`config.mk`:
```
export PLATFORM = asap7
export DESIGN_NAME = accel_seq_ctrl
export DESIGN_NICKNAME = d
export VERILOG_FILES = /design/src/rtl/accel_seq_ctrl.sv
export SDC_FILE = /design/constraint.sdc
export NUM_CORES = 1
export LEC_CHECK = 0
export BUFFER_PORTS_ARGS = -buffer_cell BUFx2_ASAP7_75t_R
export CORE_UTILIZATION = 55
export CORNER = TC
export CTS_CLUSTER_DIAMETER = 5
export CTS_CLUSTER_SIZE = 24
export DETAILED_ROUTE_END_ITERATION = 10
export PLACE_DENSITY = 0.91
export SETUP_SLACK_MARGIN = 5.0
export SLEW_MARGIN = 20
export SYNTH_ARGS = -nofsm -noshare
export SYNTH_HDL_FRONTEND = slang
export SYNTH_SLANG_ARGS = --single-unit
export TNS_END_PERCENT = 10
```
`constraint.sdc`:
```
# times in ps, capacitances in fF
create_clock -name clk -period 450 [get_ports clk]
set_input_delay 22.5 -clock clk [delete_from_list [all_inputs] [get_ports clk]]
set_output_delay 22.5 -clock clk [all_outputs]
set_load 10 [all_outputs]
```
`src/rtl/accel_seq_ctrl.sv`:
```
`default_nettype none
// ============================================================================
// Module      : accel_seq_ctrl
// Description : Sequencer for the accelerator loop. It fetches parameters,
//               runs up to two Occ lookups with timeout, then executes and
//               writes back until finish, abort, iteration limit or error.
// Revision    : 1.0 - initial release
// ============================================================================
module accel_seq_ctrl #(
    parameter int ADDR_W = 8,
    parameter int DATA_W = 32,
    parameter int CNT_W  = 16,
    parameter int TO_W   = 8
) (
    input  logic              clk,
    input  logic              rst_n,
    input  logic              is_start,
    input  logic              is_abort,
    input  logic              err_clr,
    input  logic              is_find,
    input  logic              is_get_data_in_Occ,
    input  logic              is_finish,
    input  logic [ADDR_W-1:0] occ_addr_k,
    input  logic [ADDR_W-1:0] occ_addr_l,
    input  logic [TO_W-1:0]   cfg_timeout,
    input  logic [CNT_W-1:0]  cfg_max_iter,
    output logic              occ_req_valid,
    input  logic              occ_req_ready,
    output logic [ADDR_W-1:0] occ_req_addr,
    input  logic              occ_rsp_valid,
    input  logic [DATA_W-1:0] occ_rsp_data,
    output logic [3:0]        state,
    output logic [DATA_W-1:0] data_1,
    output logic [DATA_W-1:0] data_2,
    output logic [CNT_W-1:0]  iter_cnt,
    output logic              busy,
    output logic              done,
    output logic              error,
    output logic [1:0]        err_code
);

    typedef enum logic [3:0] {
        ST_IDLE       = 4'd0,
        ST_GET_PARAM  = 4'd1,
        ST_GET_DATA_1 = 4'd2,
        ST_GET_DATA_2 = 4'd3,
        ST_GET_DATA_3 = 4'd4,
        ST_EX         = 4'd5,
        ST_WRITE_BACK = 4'd6,
        ST_DONE       = 4'd7,
        ST_ERROR      = 4'd8
    } state_t;

    localparam logic       c_PH_REQ      = 1'b0;
    localparam logic       c_PH_RSP      = 1'b1;
    localparam logic [1:0] c_ERR_NONE    = 2'd0;
    localparam logic [1:0] c_ERR_TIMEOUT = 2'd1;
    localparam logic [1:0] c_ERR_ITER    = 2'd2;

    state_t              r_state;
    logic                r_phase;
    logic                r_req_valid;
    logic [ADDR_W-1:0]   r_req_addr;
    logic [DATA_W-1:0]   r_data_1;
    logic [DATA_W-1:0]   r_data_2;
    logic [CNT_W-1:0]    r_iter_cnt;
    logic [TO_W-1:0]     r_to_cnt;
    logic [1:0]          r_err_code;

    logic                w_abort;
    logic                w_handshake;
    logic                w_fetch_done;
    logic                w_timeout;
    logic [TO_W-1:0]     w_to_limit;
    logic [CNT_W-1:0]    w_iter_next;

    assign w_abort      = is_abort && (r_state != ST_IDLE) && (r_state != ST_ERROR);
    // Responses are only honoured once the request has been accepted.
    assign w_handshake  = (r_phase == c_PH_REQ) && r_req_valid && occ_req_ready;
    assign w_fetch_done = (r_phase == c_PH_RSP) && occ_rsp_valid;
    assign w_to_limit   = cfg_timeout - TO_W'(1);
    assign w_timeout    = (cfg_timeout != '0) && (r_to_cnt == w_to_limit);
    assign w_iter_next  = (&r_iter_cnt) ? r_iter_cnt : r_iter_cnt + CNT_W'(1);

    always_ff @(posedge clk or negedge rst_n) begin
        if (!rst_n) begin
            r_state     <= ST_IDLE;
            r_phase     <= c_PH_REQ;
            r_req_valid <= 1'b0;
            r_req_addr  <= '0;
            r_data_1    <= '0;
            r_data_2    <= '0;
            r_iter_cnt  <= '0;
            r_to_cnt    <= '0;
            r_err_code  <= c_ERR_NONE;
        end else if (w_abort) begin
            r_state     <= ST_IDLE;
            r_phase     <= c_PH_REQ;
            r_req_valid <= 1'b0;
            r_to_cnt    <= '0;
        end else begin
            case (r_state)
                ST_IDLE: begin
                    if (is_start) begin
                        r_state    <= ST_GET_PARAM;
                        r_iter_cnt <= '0;
                        r_data_1   <= '0;
                        r_data_2   <= '0;
                        r_err_code <= c_ERR_NONE;
                    end
                end
                ST_GET_PARAM: begin
                    r_state <= is_find ? ST_GET_DATA_1 : ST_DONE;
                end
                ST_GET_DATA_1: begin
                    if (is_get_data_in_Occ) begin
                        r_state     <= ST_GET_DATA_2;
                        r_phase     <= c_PH_REQ;
                        r_req_valid <= 1'b1;
                        r_req_addr  <= occ_addr_k;
                        r_to_cnt    <= '0;
                    end else begin
                        r_state <= ST_EX;
                    end
                end
                ST_GET_DATA_2, ST_GET_DATA_3: begin
                    if (w_fetch_done) begin
                        r_phase  <= c_PH_REQ;
                        r_to_cnt <= '0;
                        if (r_state == ST_GET_DATA_2) begin
                            r_data_1    <= occ_rsp_data;
                            r_state     <= ST_GET_DATA_3;
                            r_req_valid <= 1'b1;
                            r_req_addr  <= occ_addr_l;
                        end else begin
                            r_data_2    <= occ_rsp_data;
                            r_state     <= ST_EX;
                            r_req_valid <= 1'b0;
                        end
                    end else if (w_timeout) begin
                        r_state     <= ST_ERROR;
                        r_err_code  <= c_ERR_TIMEOUT;
                        r_req_valid <= 1'b0;
                        r_phase     <= c_PH_REQ;
                    end else begin
                        r_to_cnt <= r_to_cnt + TO_W'(1);
                        if (w_handshake) begin
                            r_req_valid <= 1'b0;
                            r_phase     <= c_PH_RSP;
                        end
                    end
                end
                ST_EX: begin
                    r_state <= is_finish ? ST_DONE : ST_WRITE_BACK;
                end
                ST_WRITE_BACK: begin
                    r_iter_cnt <= w_iter_next;
                    if ((cfg_max_iter != '0) && (w_iter_next == cfg_max_iter)) begin
                        r_state    <= ST_ERROR;
                        r_err_code <= c_ERR_ITER;
                    end else begin
                        r_state <= ST_GET_PARAM;
                    end
                end
                ST_DONE: begin
                    r_state <= ST_IDLE;
                end
                ST_ERROR: begin
                    if (err_clr) begin
                        r_state    <= ST_IDLE;
                        r_err_code <= c_ERR_NONE;
                    end
                end
                default: begin
                    r_state <= ST_IDLE;
                end
            endcase
        end
    end

    assign state         = r_state;
    assign occ_req_valid = r_req_valid;
    assign occ_req_addr  = r_req_addr;
    assign data_1        = r_data_1;
    assign data_2        = r_data_2;
    assign iter_cnt      = r_iter_cnt;
    assign err_code      = r_err_code;
    assign done          = (r_state == ST_DONE);
    assign error         = (r_state == ST_ERROR);
    assign busy          = (r_state == ST_GET_PARAM)  || (r_state == ST_GET_DATA_1) ||
                           (r_state == ST_GET_DATA_2) || (r_state == ST_GET_DATA_3) ||
                           (r_state == ST_EX)         || (r_state == ST_WRITE_BACK);

endmodule
`default_nettype wire

```
Word-level counts from Yosys, hierarchy flattened
Index checks and enable logic that the tools add are counted.
{ "word_totals": {"register_bits": 104, "latch_bits": 0, "ram_bits": 0, "rom_bits": 0, "inputBits": 82, "out_inout_bits": 98, "word_cells": 120, "mem_count": 0} }
{ "op_classes": {"n_addsub": 3, "multipliers": 0, "n_div": 0, "order_cmp": 0, "n_eq_ne": 26, "n_shift": 0, "n_mux": 49, "n_bitwise": 2, "n_reduce_logical": 31} }
{ "op_table": {"columns": ["cell", "count"], "rows": [
  ["two-way mux 32 bit", 5],
  ["one-hot mux 32 bit (2 select lines)", 2],
  ["two-way mux 8 bit", 7],
  ["two-way mux 16 bit", 2],
  ["one-hot mux 16 bit (2 select lines)", 1],
  ["one-hot mux 8 bit (2 select lines)", 2],
  ["one-hot mux 4 bit (7 select lines)", 1],
  ["two-way mux 4 bit", 6],
  ["!= test 2 bit (second input constant)", 9],
  ["adder 16 x 1 -> 16 bit (second input constant)", 1],
  ["== test 16 bit", 1],
  ["== test 4 x 3 -> 1 bit (second input constant)", 4],
  ["AND reduction 16 bit", 1],
  ["nonzero test 16 bit", 1],
  ["AND reduction 5 bit", 3],
  ["two-way mux 1 bit", 13],
  ["!= test 4 bit (second input constant)", 3],
  ["AND reduction 3 bit", 4],
  ["two-way mux 2 bit", 5],
  ["adder 8 x 1 -> 8 bit (second input constant)", 1],
  ["== test 4 x 2 -> 1 bit (second input constant)", 2],
  ["== test 8 bit", 1],
  ["one-hot mux 2 bit (4 select lines)", 1],
  ["nonzero test 4 bit", 2],
  ["17 further kinds", 33]
]} }

Depth between registers and ports, before layout
Gate-level depths: netlist (run 1).
{ "logic_depth": {"depth_word": 8, "mapped_depth": 12, "depth_no_buf": 8} }

Worst setup path after synthesis (run 1)
OpenSTA, ideal clock, no wires.
{ "synth_timing": {"path_kind": "register to register", "startpoint": "register r_iter_cnt[7], in the netlist iter_cnt[7]", "endpoint": "register r_err_code[1], in the netlist err_code[1]", "setup_time_ps": 26.5, "arrival_time_ps": 382.4, "required_ps": 423.5, "path_slack_ps": 41.1, "path_stages_with_launch": 11, "n_path_buf": 2, "period_less_slack_ps": 408.9, "cell_sequence": "DFFASRHQNx1 -> OR4x1 -> BUFx6f -> OR4x1 -> BUFx2 -> OA31x2 -> XOR2x2 -> AND5x1 -> AND4x2 -> AOI21x1 -> AOI21x1"} }
{ "synth_via": {"elab_chain_cells": 6, "elab_cells_between_ends": 7, "cone_classes": "add/sub (1); eq/ne (2); mux (1); reduce/logical (3)"} }
{ "synth_lines": {"columns": ["element", "line_no", "text"], "rows": [
  ["from (decl)", "66", "logic [CNT_W-1:0] r_iter_cnt;"],
  ["from (signal assigned)", "157", "r_iter_cnt <= w_iter_next;"],
  ["adder 16 x 1 -> 16 bit or AND reduction 16 bit (tied branches)", "83", "assign w_iter_next = (&r_iter_cnt) ? r_iter_cnt : r_iter_cnt + CNT_W'(1);"],
  ["two-way mux 16 bit (*)", "83", null],
  ["== test 16 bit (*)", "158", "if ((cfg_max_iter != '0) && (w_iter_next == cfg_max_iter)) begin"],
  ["logical AND 1 bit (*)", "158", null],
  ["!= test 2 bit (no source line) (*)", null, null],
  ["AND reduction 7 bit (no source line) (*)", null, null],
  ["to (signal assigned)", "142", "r_err_code <= c_ERR_TIMEOUT;"],
  ["to (signal assigned)", "160", "r_err_code <= c_ERR_ITER;"],
  ["to (signal assigned)", "171", "r_err_code <= c_ERR_NONE;"],
  ["to (decl)", "68", "logic [1:0] r_err_code;"]
]} }
Mark *: on every way between the ends. The rest lies on a longest branch, timed or not.
A chain may end at the register's enable or synchronous reset.

Worst setup path after layout (run 1)
{ "layout_timing": {"startpoint": "register r_iter_cnt[8], in the netlist iter_cnt[8]", "endpoint": "register r_state[0], in the netlist state[0]"} }
{ "layout_via": {"elab_chain_cells": 7, "elab_cells_between_ends": 8, "cone_classes": "add/sub (1); eq/ne (1); mux (4); reduce/logical (2)"} }
{ "layout_lines": {"columns": ["element", "line_no", "text"], "rows": [
  ["adder 16 x 1 -> 16 bit or AND reduction 16 bit (tied branches)", "83", null],
  ["two-way mux 16 bit (*)", "83", null],
  ["== test 16 bit (*)", "158", null],
  ["logical AND 1 bit (*)", "158", null],
  ["two-way mux 4 bit (*)", "158", null],
  ["one-hot mux 4 bit (7 select lines) (*)", "102", "case (r_state)"],
  ["two-way mux 4 bit (*)", "96", "end else if (w_abort) begin"],
  ["to (signal assigned)", "113", "r_state <= is_find ? ST_GET_DATA_1 : ST_DONE;"],
  ["to (signal assigned)", "154", "r_state <= is_finish ? ST_DONE : ST_WRITE_BACK;"],
  ["to (decl)", "60", "state_t r_state;"]
]} }
Marked as above.

==> results of run 1 <==
what timing repair did:
item,in CTS,in global routing
endpoints found under the setup margin,0,0
hold buffers,56,0
hold endpoints to repair,136,0
final timing paths:
kind,slack (ps),to,cells past startpoint
worst max-delay path,34,state[0],9
worst min-delay path,4,data_2[3],3
worst max register to register,34,state[0],9
worst min register to register,55,occ_req_addr[6],1
max in group asynchronous,324,occ_req_addr[2],4
min in group clk,5,data_2[26],4
flip-flops by register name (all words and copies together), names as in the netlist:
| name | cells |
|---|---|
| data_1 | 32 |
| data_2 | 32 |
| iter_cnt | 16 |
| occ_req_addr | 8 |
| r_to_cnt | 8 |
| state | 4 |
| err_code | 2 |
| occ_req_valid | 1 |
| r_phase | 1 |
final cells by class:
| class | instances | area, sq um |
|---|---|---|
| Timing Repair Buffer | 259 | 19.48 |
| Inverter | 126 | 5.526 |
| Clock inverter | 6 | 1.050 |
| Fill cell | 830 | 49.35 |
| Tie cell | 104 | 4.549 |
| Tap cell | 96 | 2.799 |
| Multi-Input combinational cell | 458 | 46.19 |
| Clock buffer | 10 | 0.9914 |
| Sequential cell | 104 | 39.42 |
kinds of logic (layout without fill, tap and decap cells):
family | Yosys count | after routing | share of synthesized area
compound gates | 208 | 208 | 0.2338
xor+xnor | 17 | 17 | 0.02871
other cells | 1 | 104 | 0.0004606
buf+inv | 171 | 401 | 0.09796
flops | 104 | 104 | 0.4152
simple gates | 233 | 233 | 0.2239
power breakdown:
group | internal (W) | total [W] | switching, W
Combinational | 0.000352 | 0.00111 | 0.000758
Clock | 0.0000472 | 0.000146 | 0.0000990
Sequential | 0.000374 | 0.000464 | 0.0000901
Total | 0.000773 | 0.00172 | 0.000947
worst max-delay path, delay by kind of cell, from the launching register on:
kind / cells / cell delay [ps]
AO/OA/AOI/OAI: 4 / 96
buffers and inverters: 1 / 39
flip-flops: 1 / 91
AND/OR/NAND/NOR: 4 / 166
through the flow:
step	power, W	cells	hold WS (ps)
detailed placement	0.001569	1091	54.40
global placement	0.001558	1091	54.26
floorplan	0.001386	837	1.337
finish	0.001720	1163	4.266
CTS	0.001721	1163	4.072
global route	0.001774	1163	2.107
layout by cell type, fill, tap and decap left out, types with 10 or more instances in the layout:
master,n
AND2x2,43
AND3x1,17
AO21x1,98
AOI21x1,16
BUFx2,235
BUFx3,21
DFFASRHQNx1,104
INVx1,125
NAND2x1,28
NOR2x1,79
OA211x2,13
OA21x2,26
OAI21x1,22
OAI22x1,11
OR2x2,10
OR3x1,22
OR4x1,11
TIEHIx1,104
XNOR2x2,10
layer usage:
metal,GRT usage,part of all wire,up-vias
M6,0,0,0
M7,0,0,-
M2,0.2483,0.33,4129
M3,0.2248,0.50,600
M1,-,-,2960
M5,0.03733,0.053,0
M4,0.02824,0.12,112
==> flow_summary.json, run 1 <==
{
  "core_region_area_sq_um": 169.4,
  "min_period_over_period": 0.9237,
  "pwr_density_cell_nw_per_um2": 14330,
  "grt_max_degree": 65,
  "cts_root_buf": "BUFx4",
  "status": "complete, no violations",
  "placed_area_sq_um": 113.9,
  "hp-class": "in -> async",
  "ios": 180,
  "dr.pass1.iters": 4,
  "post_cts_resized": 0,
  "grt-ovfl-total": 0,
  "crit_required_ps": 497,
  "track_usage": 0.1101,
  "io_buffer_count": 179,
  "dp_slack_ps": 43.51,
  "clk_pin_slew_ps": 33,
  "cp-end-kind": "flip-flop",
  "synth_area_sq_um": 94.96,
  "ys_types": 39,
  "synth_top_area_frac": 0.4152,
  "cp_slowest_stage_delay_ps": 91,
  "m2Wirelength_um": 688,
  "synth.most_common_cell": "INVx1",
  "fmax_mhz": 2406,
  "m4_length_um": 251,
  "synth_area_leader_cell": "DFFASRHQNx1",
  "ys.warnings.count": 1,
  "power_leakage_nw": 94.82,
  "cts_tree": "built",
  "wl_m3_um": 1033,
  "drtIter0Drc": 183,
  "cts_inserted_buffers": 9,
  "rsz0062_at_grt": "no",
  "finalCriticalPeriod_ps": 415.7,
  "path_cells": "OR4x1 > OR4x2 > BUFx3 > NAND2x1 > AOI211x1 > OA33x2 > AND4x2 > OA21x2 > OAI22x1",
  "diodes": 0,
  "ant_nets": 0,
  "maxCapViolCount": 0,
  "die_y_um": 15.14,
  "vias": 7801,
  "synth_ff_type": "DFFASRHQNx1",
  "worst_slew_pin_slew_ps": 186.6,
  "start_util": 0.5607,
  "h-tree-depth": 3,
  "synth_area_leaders": "DFFASRHQNx1 42%, AO21x1 9.0%, NOR2x1 7.3%, INVx1 5.8%, AND2x2 4.0%",
  "wl_per_cell_um": 1.792,
  "cts_setup_buffers": 0,
  "cp_max_fo": 17,
  "final.setup.tns_ps": 0,
  "layout.nets": 1144,
  "relSlewSlack": 0.4169,
  "grt_pass1_wl_um": 3349,
  "die_width_um": 15.14,
  "setup_violations": 0,
  "worst_slack_ps": 34.32,
  "slew_violations": 0,
  "areaGrowthSynthToFinish_pct": 26.38,
  "numClockSinks": 104,
  "gp_congestion": 0.5855,
  "hold_viol": 0,
  "fin_util": 0.7086,
  "peakVddDrop_mv": 4.937,
  "clock_path_buffers": 2,
  "drive_gt1_frac": 0.3683,
  "seq_area_frac_synth": 0.4152,
  "cp.arrival_ps": 462,
  "rows": 48,
  "skew_ps": 5.583,
  "design_area_sq_um": 120.0,
  "drcViolationCount": 0,
  "yosys-top-cells-count": "125 x INVx1, 104 x DFFASRHQNx1, 98 x AO21x1",
  "startpoint_type": "flip-flop",
  "setup.worst_path.class": "reg -> reg",
  "fp.dieArea_sq_um": 229.2,
  "avgSynthCellArea_sq_um": 0.1294,
  "clk_latency_ps": 68,
  "wirelength_um": 2084,
  "synthArstFlopShare": 1.000,
  "startpoint": "iter_cnt[8]",
  "grt_pass1_vias": 7230,
  "slowest_stage": "DFFASRHQNx1",
  "dp_hpwl_um": 1555,
  "ys_ff_latch": 104,
  "r2r_start": "iter_cnt[8]",
  "syn_inst": 734,
  "viasPerCell": 6.708
}
(Power assumes the default switching activity.)
==> run 2, diff against run 1 <==
--- a/config.mk
+++ b/config.mk
@@ -12,7 +12,7 @@
 export CTS_CLUSTER_SIZE = 24
 export DETAILED_ROUTE_END_ITERATION = 10
 export PLACE_DENSITY = 0.91
-export SETUP_SLACK_MARGIN = 5.0
+export SETUP_SLACK_MARGIN = 40.0
 export SLEW_MARGIN = 20
 export SYNTH_ARGS = -nofsm -noshare
 export SYNTH_HDL_FRONTEND = slang
==> run 2 against run 1 <==
  * Clock skew increased by 0.19 ps
  * Via count increased by 0.97%
  * Critical path depth unchanged
  * Fmax increased by 2.9%
  * Sequential share of layout area decreased by 0.21 points
  * Setup slack improved by 12 ps
  * Design area increased by 0.63%
  * Clock power about the same
  * Largest power group unchanged
==> flow_summary.json, run 2 (synthesis results as in run 1) <==
{
  "layout_common_cells": "235 x BUFx2, 125 x INVx1, 104 x DFFASRHQNx1, 104 x TIEHIx1, 98 x AO21x1",
  "gp_congestion": 0.5855,
  "finalCriticalPeriod_ps": 403.9,
  "areaGrowthSynthToFinish_pct": 27.18,
  "critPathBufInv": 1,
  "m2Wirelength_um": 691,
  "start_util": 0.5607,
  "fmax_mhz": 2476,
  "diodes": 0,
  "cp.arrival_ps": 450,
  "design_area_sq_um": 120.8,
  "crit_required_ps": 496,
  "pwr_density_cell_nw_per_um2": 14270,
  "setup.worst_path.class": "reg -> reg",
  "hp-class": "in -> async",
  "rows": 48,
  "relSlewSlack": 0.4062,
  "ios": 180,
  "hold_ws_ps": 3.673,
  "m4_length_um": 255,
  "dp_cells": 1091,
  "placed_area_sq_um": 113.9,
  "numClockSinks": 104,
  "rsz0062_at_grt": "yes",
  "wl_m3_um": 1041,
  "grt_max_degree": 65,
  "hold_viol": 0,
  "viasPerCell": 6.727,
  "grt_pass1_wl_um": 3361,
  "cts_root_buf": "BUFx4",
  "slew_violations": 0,
  "track_usage": 0.1104,
  "slowest_stage": "DFFASRHQNx1",
  "vias": 7877,
  "r2r_start": "iter_cnt[1]",
  "startpoint_type": "flip-flop",
  "cp-end-kind": "flip-flop",
  "clk_latency_ps": 68,
  "worst_path_dominant_cell_family": "simple AND/OR/NAND/NOR gates",
  "wl_per_cell_um": 1.792,
  "clk_pin_slew_ps": 33,
  "maxCapViolCount": 0,
  "routed.top_layer": "M5",
  "ant_nets": 0,
  "drcViolationCount": 0,
  "h-tree-depth": 3,
  "cts_tree": "built",
  "cp_max_fo": 12,
  "die_width_um": 15.14,
  "skew_ps": 5.768,
  "cts_inserted_buffers": 9,
  "dr.pass1.iters": 4,
  "setup_violations": 0,
  "layout_commonest_cell": "BUFx2",
  "peakVddDrop_mv": 4.958,
  "drive_gt1_frac": 0.3730,
  "core_region_area_sq_um": 169.4,
  "wirelength_um": 2099,
  "grt_pass1_vias": 7257,
  "path_cells": "OR4x1 > BUFx3 > NOR2x1 > XNOR2x2 > AND5x1 > OA33x2 > AND4x2 > OA21x2 > OAI22x1",
  "power_leakage_nw": 96.55,
  "layout.nets": 1152,
  "worst_slew_pin_slew_ps": 190.0,
  "cp_slowest_stage_delay_ps": 68,
  "status": "complete, no violations",
  "post_cts_resized": 0,
  "min_period_over_period": 0.8975,
  "startpoint": "iter_cnt[1]",
  "io_buffer_count": 179,
  "grt-ovfl-total": 0,
  "drtIter0Drc": 196,
  "fp.dieArea_sq_um": 229.2,
  "clock_path_buffers": 2,
  "fin_cells": 1171,
  "final.setup.tns_ps": 0,
  "die_y_um": 15.14,
  "dp_hpwl_um": 1555
}
run 2: power breakdown:
part	internal [W]	switching, W	total (W)
clock network	0.0000472	0.0000986	0.000146
logic	0.000354	0.000761	0.00112
registers	0.000374	0.0000880	0.000462
total	0.000775	0.000948	0.00172
run 2: metrics by stage:
step / utilization / total power (W) / worst slack [ps]
final: 0.7131 / 0.001723 / 46.11
after global routing: 0.7131 / 0.001777 / 38.08
after CTS: 0.7101 / 0.001721 / 42.50
after global placement: 0.6724 / 0.001558 / 49.27
after floorplan: - / 0.001386 / 41.08
after detailed placement: 0.6724 / 0.001569 / 43.51
run 2: cell type report:
type                            instances  area, sq um
Fill cell                             830        48.60
Sequential cell                       104        39.42
Tap cell                               96        2.799
Inverter                              126        5.526
Clock buffer                           10       0.9914
Tie cell                              104        4.549
Multi-Input combinational cell        458        46.19
Timing Repair Buffer                  267        20.24
Clock inverter                          6        1.050
run 2: worst paths after layout:
| path | to | slack [ps] | cells after the start |
|---|---|---|---|
| setup / recovery | state[0] | 46 | 9 |
| hold / removal | data_2[3] | 4 | 3 |
| setup reg to reg | state[0] | 46 | 9 |
| hold reg to reg | occ_req_addr[6] | 55 | 1 |
| max in group asynchronous | occ_req_addr[5] | 325 | 4 |
| min in group clk | data_2[26] | 5 | 4 |
run 2: worst min-delay path, delay by kind of cell:
kind	cells	cell delay (ps)
buffers and inverters	3	86
run 2: routing by layer:
layer / GRT usage / up-vias
M7: 0 / -
M6: 0 / 0
M5: 0.03733 / 0
M4: 0.02824 / 110
M3: 0.2258 / 621
M2: 0.2488 / 4170
M1: - / 2976
run 2: timing repair:
item | CTS | global route
hold buffers | 56 | 0
hold endpoints to repair | 136 | 0
endpoints found under the setup margin | 1 | 31
setup buffers | 3 | 5
cloned | 0 | 0
pin swaps | 0 | 1
==> run 3, diff against run 2 <==
--- a/config.mk
+++ b/config.mk
@@ -5,13 +5,13 @@
 export SDC_FILE = /design/constraint.sdc
 export NUM_CORES = 1
 export LEC_CHECK = 0
-export BUFFER_PORTS_ARGS = -buffer_cell BUFx2_ASAP7_75t_R
 export CORE_UTILIZATION = 55
 export CORNER = TC
 export CTS_CLUSTER_DIAMETER = 5
 export CTS_CLUSTER_SIZE = 24
 export DETAILED_ROUTE_END_ITERATION = 10
-export PLACE_DENSITY = 0.91
+export DONT_BUFFER_PORTS = 1
+export PLACE_DENSITY = 0.82
 export SETUP_SLACK_MARGIN = 40.0
 export SLEW_MARGIN = 20
 export SYNTH_ARGS = -nofsm -noshare
==> constraint.sdc (replaced) <==
# times in ps, capacitances in fF
create_clock -name clk -period 420 [get_ports clk]
set_input_delay 84 -clock clk [delete_from_list [all_inputs] [get_ports clk]]
set_output_delay 84 -clock clk [all_outputs]
set_load 10 [all_outputs]
==> run 3 against run 2 <==
  * Non-clock buffer count shrank 213
  * Sequential power grew 7.8%
  * Total power grew 0.40%
  * Setup slack lost 8.1 ps
  * Clock power grew 12%
  * Clock skew shrank 0.24 ps
  * Clock-buffer cell count is the same
  * Flip-flop and latch count is the same
  * Routed wire length shrank 7.8%
  * Core utilization shrank 8.5 points
  * Hold slack gained 13 ps
  * Largest cell class unchanged
==> flow_summary.json, run 3 (synthesis results as in run 1) <==
{
  "fin_util": 0.6285,
  "nFillCells": 878,
  "multi_input_area_sq_um": 46.57,
  "hold_viol": 0,
  "rows": 48,
  "layout.nets": 939,
  "clk_latency_ps": 68,
  "clock_path_buffers": 2,
  "core_region_area_sq_um": 169.4,
  "numClockSinks": 104,
  "areaGrowthSynthToFinish_pct": 12.10,
  "io_buffer_count": 0,
  "dp_hpwl_um": 1442,
  "gp_congestion": 0.5697,
  "setup_violations": 0,
  "grt_pass1_wl_um": 3009,
  "rsz0062_at_grt": "yes",
  "finalCriticalPeriod_ps": 382.0,
  "vias": 6925,
  "design_area_sq_um": 106.4,
  "drive_gt1_frac": 0.2274,
  "ant_nets": 0,
  "min_period_over_period": 0.9096,
  "grt_max_degree": 105,
  "dp_slack_ps": 21.11,
  "cp.arrival_ps": 428,
  "status": "complete, no violations",
  "placed_area_sq_um": 102.2,
  "hp-class": "in -> async",
  "grt_pass1_vias": 6237,
  "pwr_density_cell_nw_per_um2": 16250,
  "cts_tree": "built",
  "grt-ovfl-total": 0,
  "h-tree-depth": 3,
  "cp-end-kind": "flip-flop",
  "cts_inserted_buffers": 9,
  "drcViolationCount": 0,
  "wirelength_um": 1935,
  "peakVddDrop_mv": 5.193,
  "cp_slowest_stage_delay_ps": 70,
  "clk_pin_slew_ps": 33,
  "p_int_w": 0.0007449,
  "die_y_um": 15.14,
  "combPwrFrac": 0.618,
  "path_cells": "BUFx3 > OR4x1 > OR4x2 > BUFx6f > AND4x1 > OR5x1 > AND5x1 > AND4x2 > OA21x2 > OAI22x1",
  "layout_common_cells": "125 x INVx1, 104 x DFFASRHQNx1, 104 x TIEHIx1, 97 x AO21x1, 74 x NOR2x1",
  "worst_slew_pin_slew_ps": 204.7,
  "maxCapViolCount": 0,
  "crit_required_ps": 466,
  "p_clk_frac": 0.094,
  "cp_max_fo": 8,
  "ios": 180,
  "viasPerCell": 7.229,
  "power_switching_w": 0.0009849,
  "worst_path_dominant_cell_family": "simple AND/OR/NAND/NOR gates",
  "layout_commonest_cell": "INVx1",
  "critPathBufInv": 2,
  "worst_slack_ps": 37.98,
  "wl_m3_um": 891,
  "m2Wirelength_um": 666,
  "fmax_mhz": 2618,
  "track_usage": 0.1003,
  "start_util": 0.5607,
  "setup.worst_path.class": "reg -> reg",
  "cts_root_buf": "BUFx4",
  "fp.dieArea_sq_um": 229.2,
  "p_seq_frac": 0.288,
  "power_w": 0.001730,
  "m4_length_um": 242,
  "diodes": 0,
  "startpoint_type": "flip-flop",
  "final.setup.tns_ps": 0,
  "power_leakage_nw": 81.30,
  "slowest_stage": "DFFASRHQNx1",
  "register_area_sq_um": 39.42,
  "wl_per_cell_um": 2.020,
  "slew_violations": 0,
  "relSlewSlack": 0.3603,
  "skew_ps": 5.533,
  "die_width_um": 15.14,
  "switching_share": 0.5694,
  "dr.pass1.iters": 4,
  "drtIter0Drc": 168
}
## run 3: final timing paths
check	startpoint	endpoint	slack, ps	depth (start not counted)
setup / recovery	iter_cnt[11]	state[0]	38	10
hold / removal	rst_n	data_2[20]	17	1
setup reg to reg	iter_cnt[11]	state[0]	38	10
hold reg to reg	occ_req_addr[7]	occ_req_addr[7]	56	1
max in group asynchronous	rst_n	iter_cnt[9]	331	1
min in group clk	err_clr	state[3]	19	2
## run 3: power by group through the flow
stage	clock network, W	logic (W)	registers [W]
global route	0.000172	0.00111	0.000505
floorplan	0	0.000999	0.000486
finish	0.000163	0.00107	0.000498
global placement	0	0.00104	0.000504
CTS	0.000165	0.00106	0.000495
detailed placement	0	0.00104	0.000505
## run 3: final cells by class
class / count / area share
Timing Repair Buffer: 54 / 0.05109
Tap cell: 96 / 0.02630
Inverter: 126 / 0.05191
Multi-Input combinational cell: 458 / 0.4375
Clock buffer: 10 / 0.01055
Sequential cell: 104 / 0.3704
Clock inverter: 6 / 0.009588
Tie cell: 104 / 0.04273
## run 3: stage by stage
stage               hold WS (ps)  cells
floorplan                  56.03    837
global placement           57.29    928
detailed placement         57.94    928
CTS                        17.58    954
global route               15.26    958
finish                     17.11    958
## run 3: routing by layer
layer,track usage,vias to the layer above,share of wire
M7,0,-,0
M6,0,0,0
M5,0.04292,0,0.069
M4,0.03638,119,0.13
M3,0.1927,505,0.46
M2,0.2229,3751,0.34
M1,-,2550,-
## run 3: timing repair
action	4_1_cts	5_1_grt
setup buffers	8	4
pin swaps	6	8
gates cloned	1	0
endpoints found under the hold margin	104	0
hold buffers	1	0
endpoints found under the setup margin	31	42
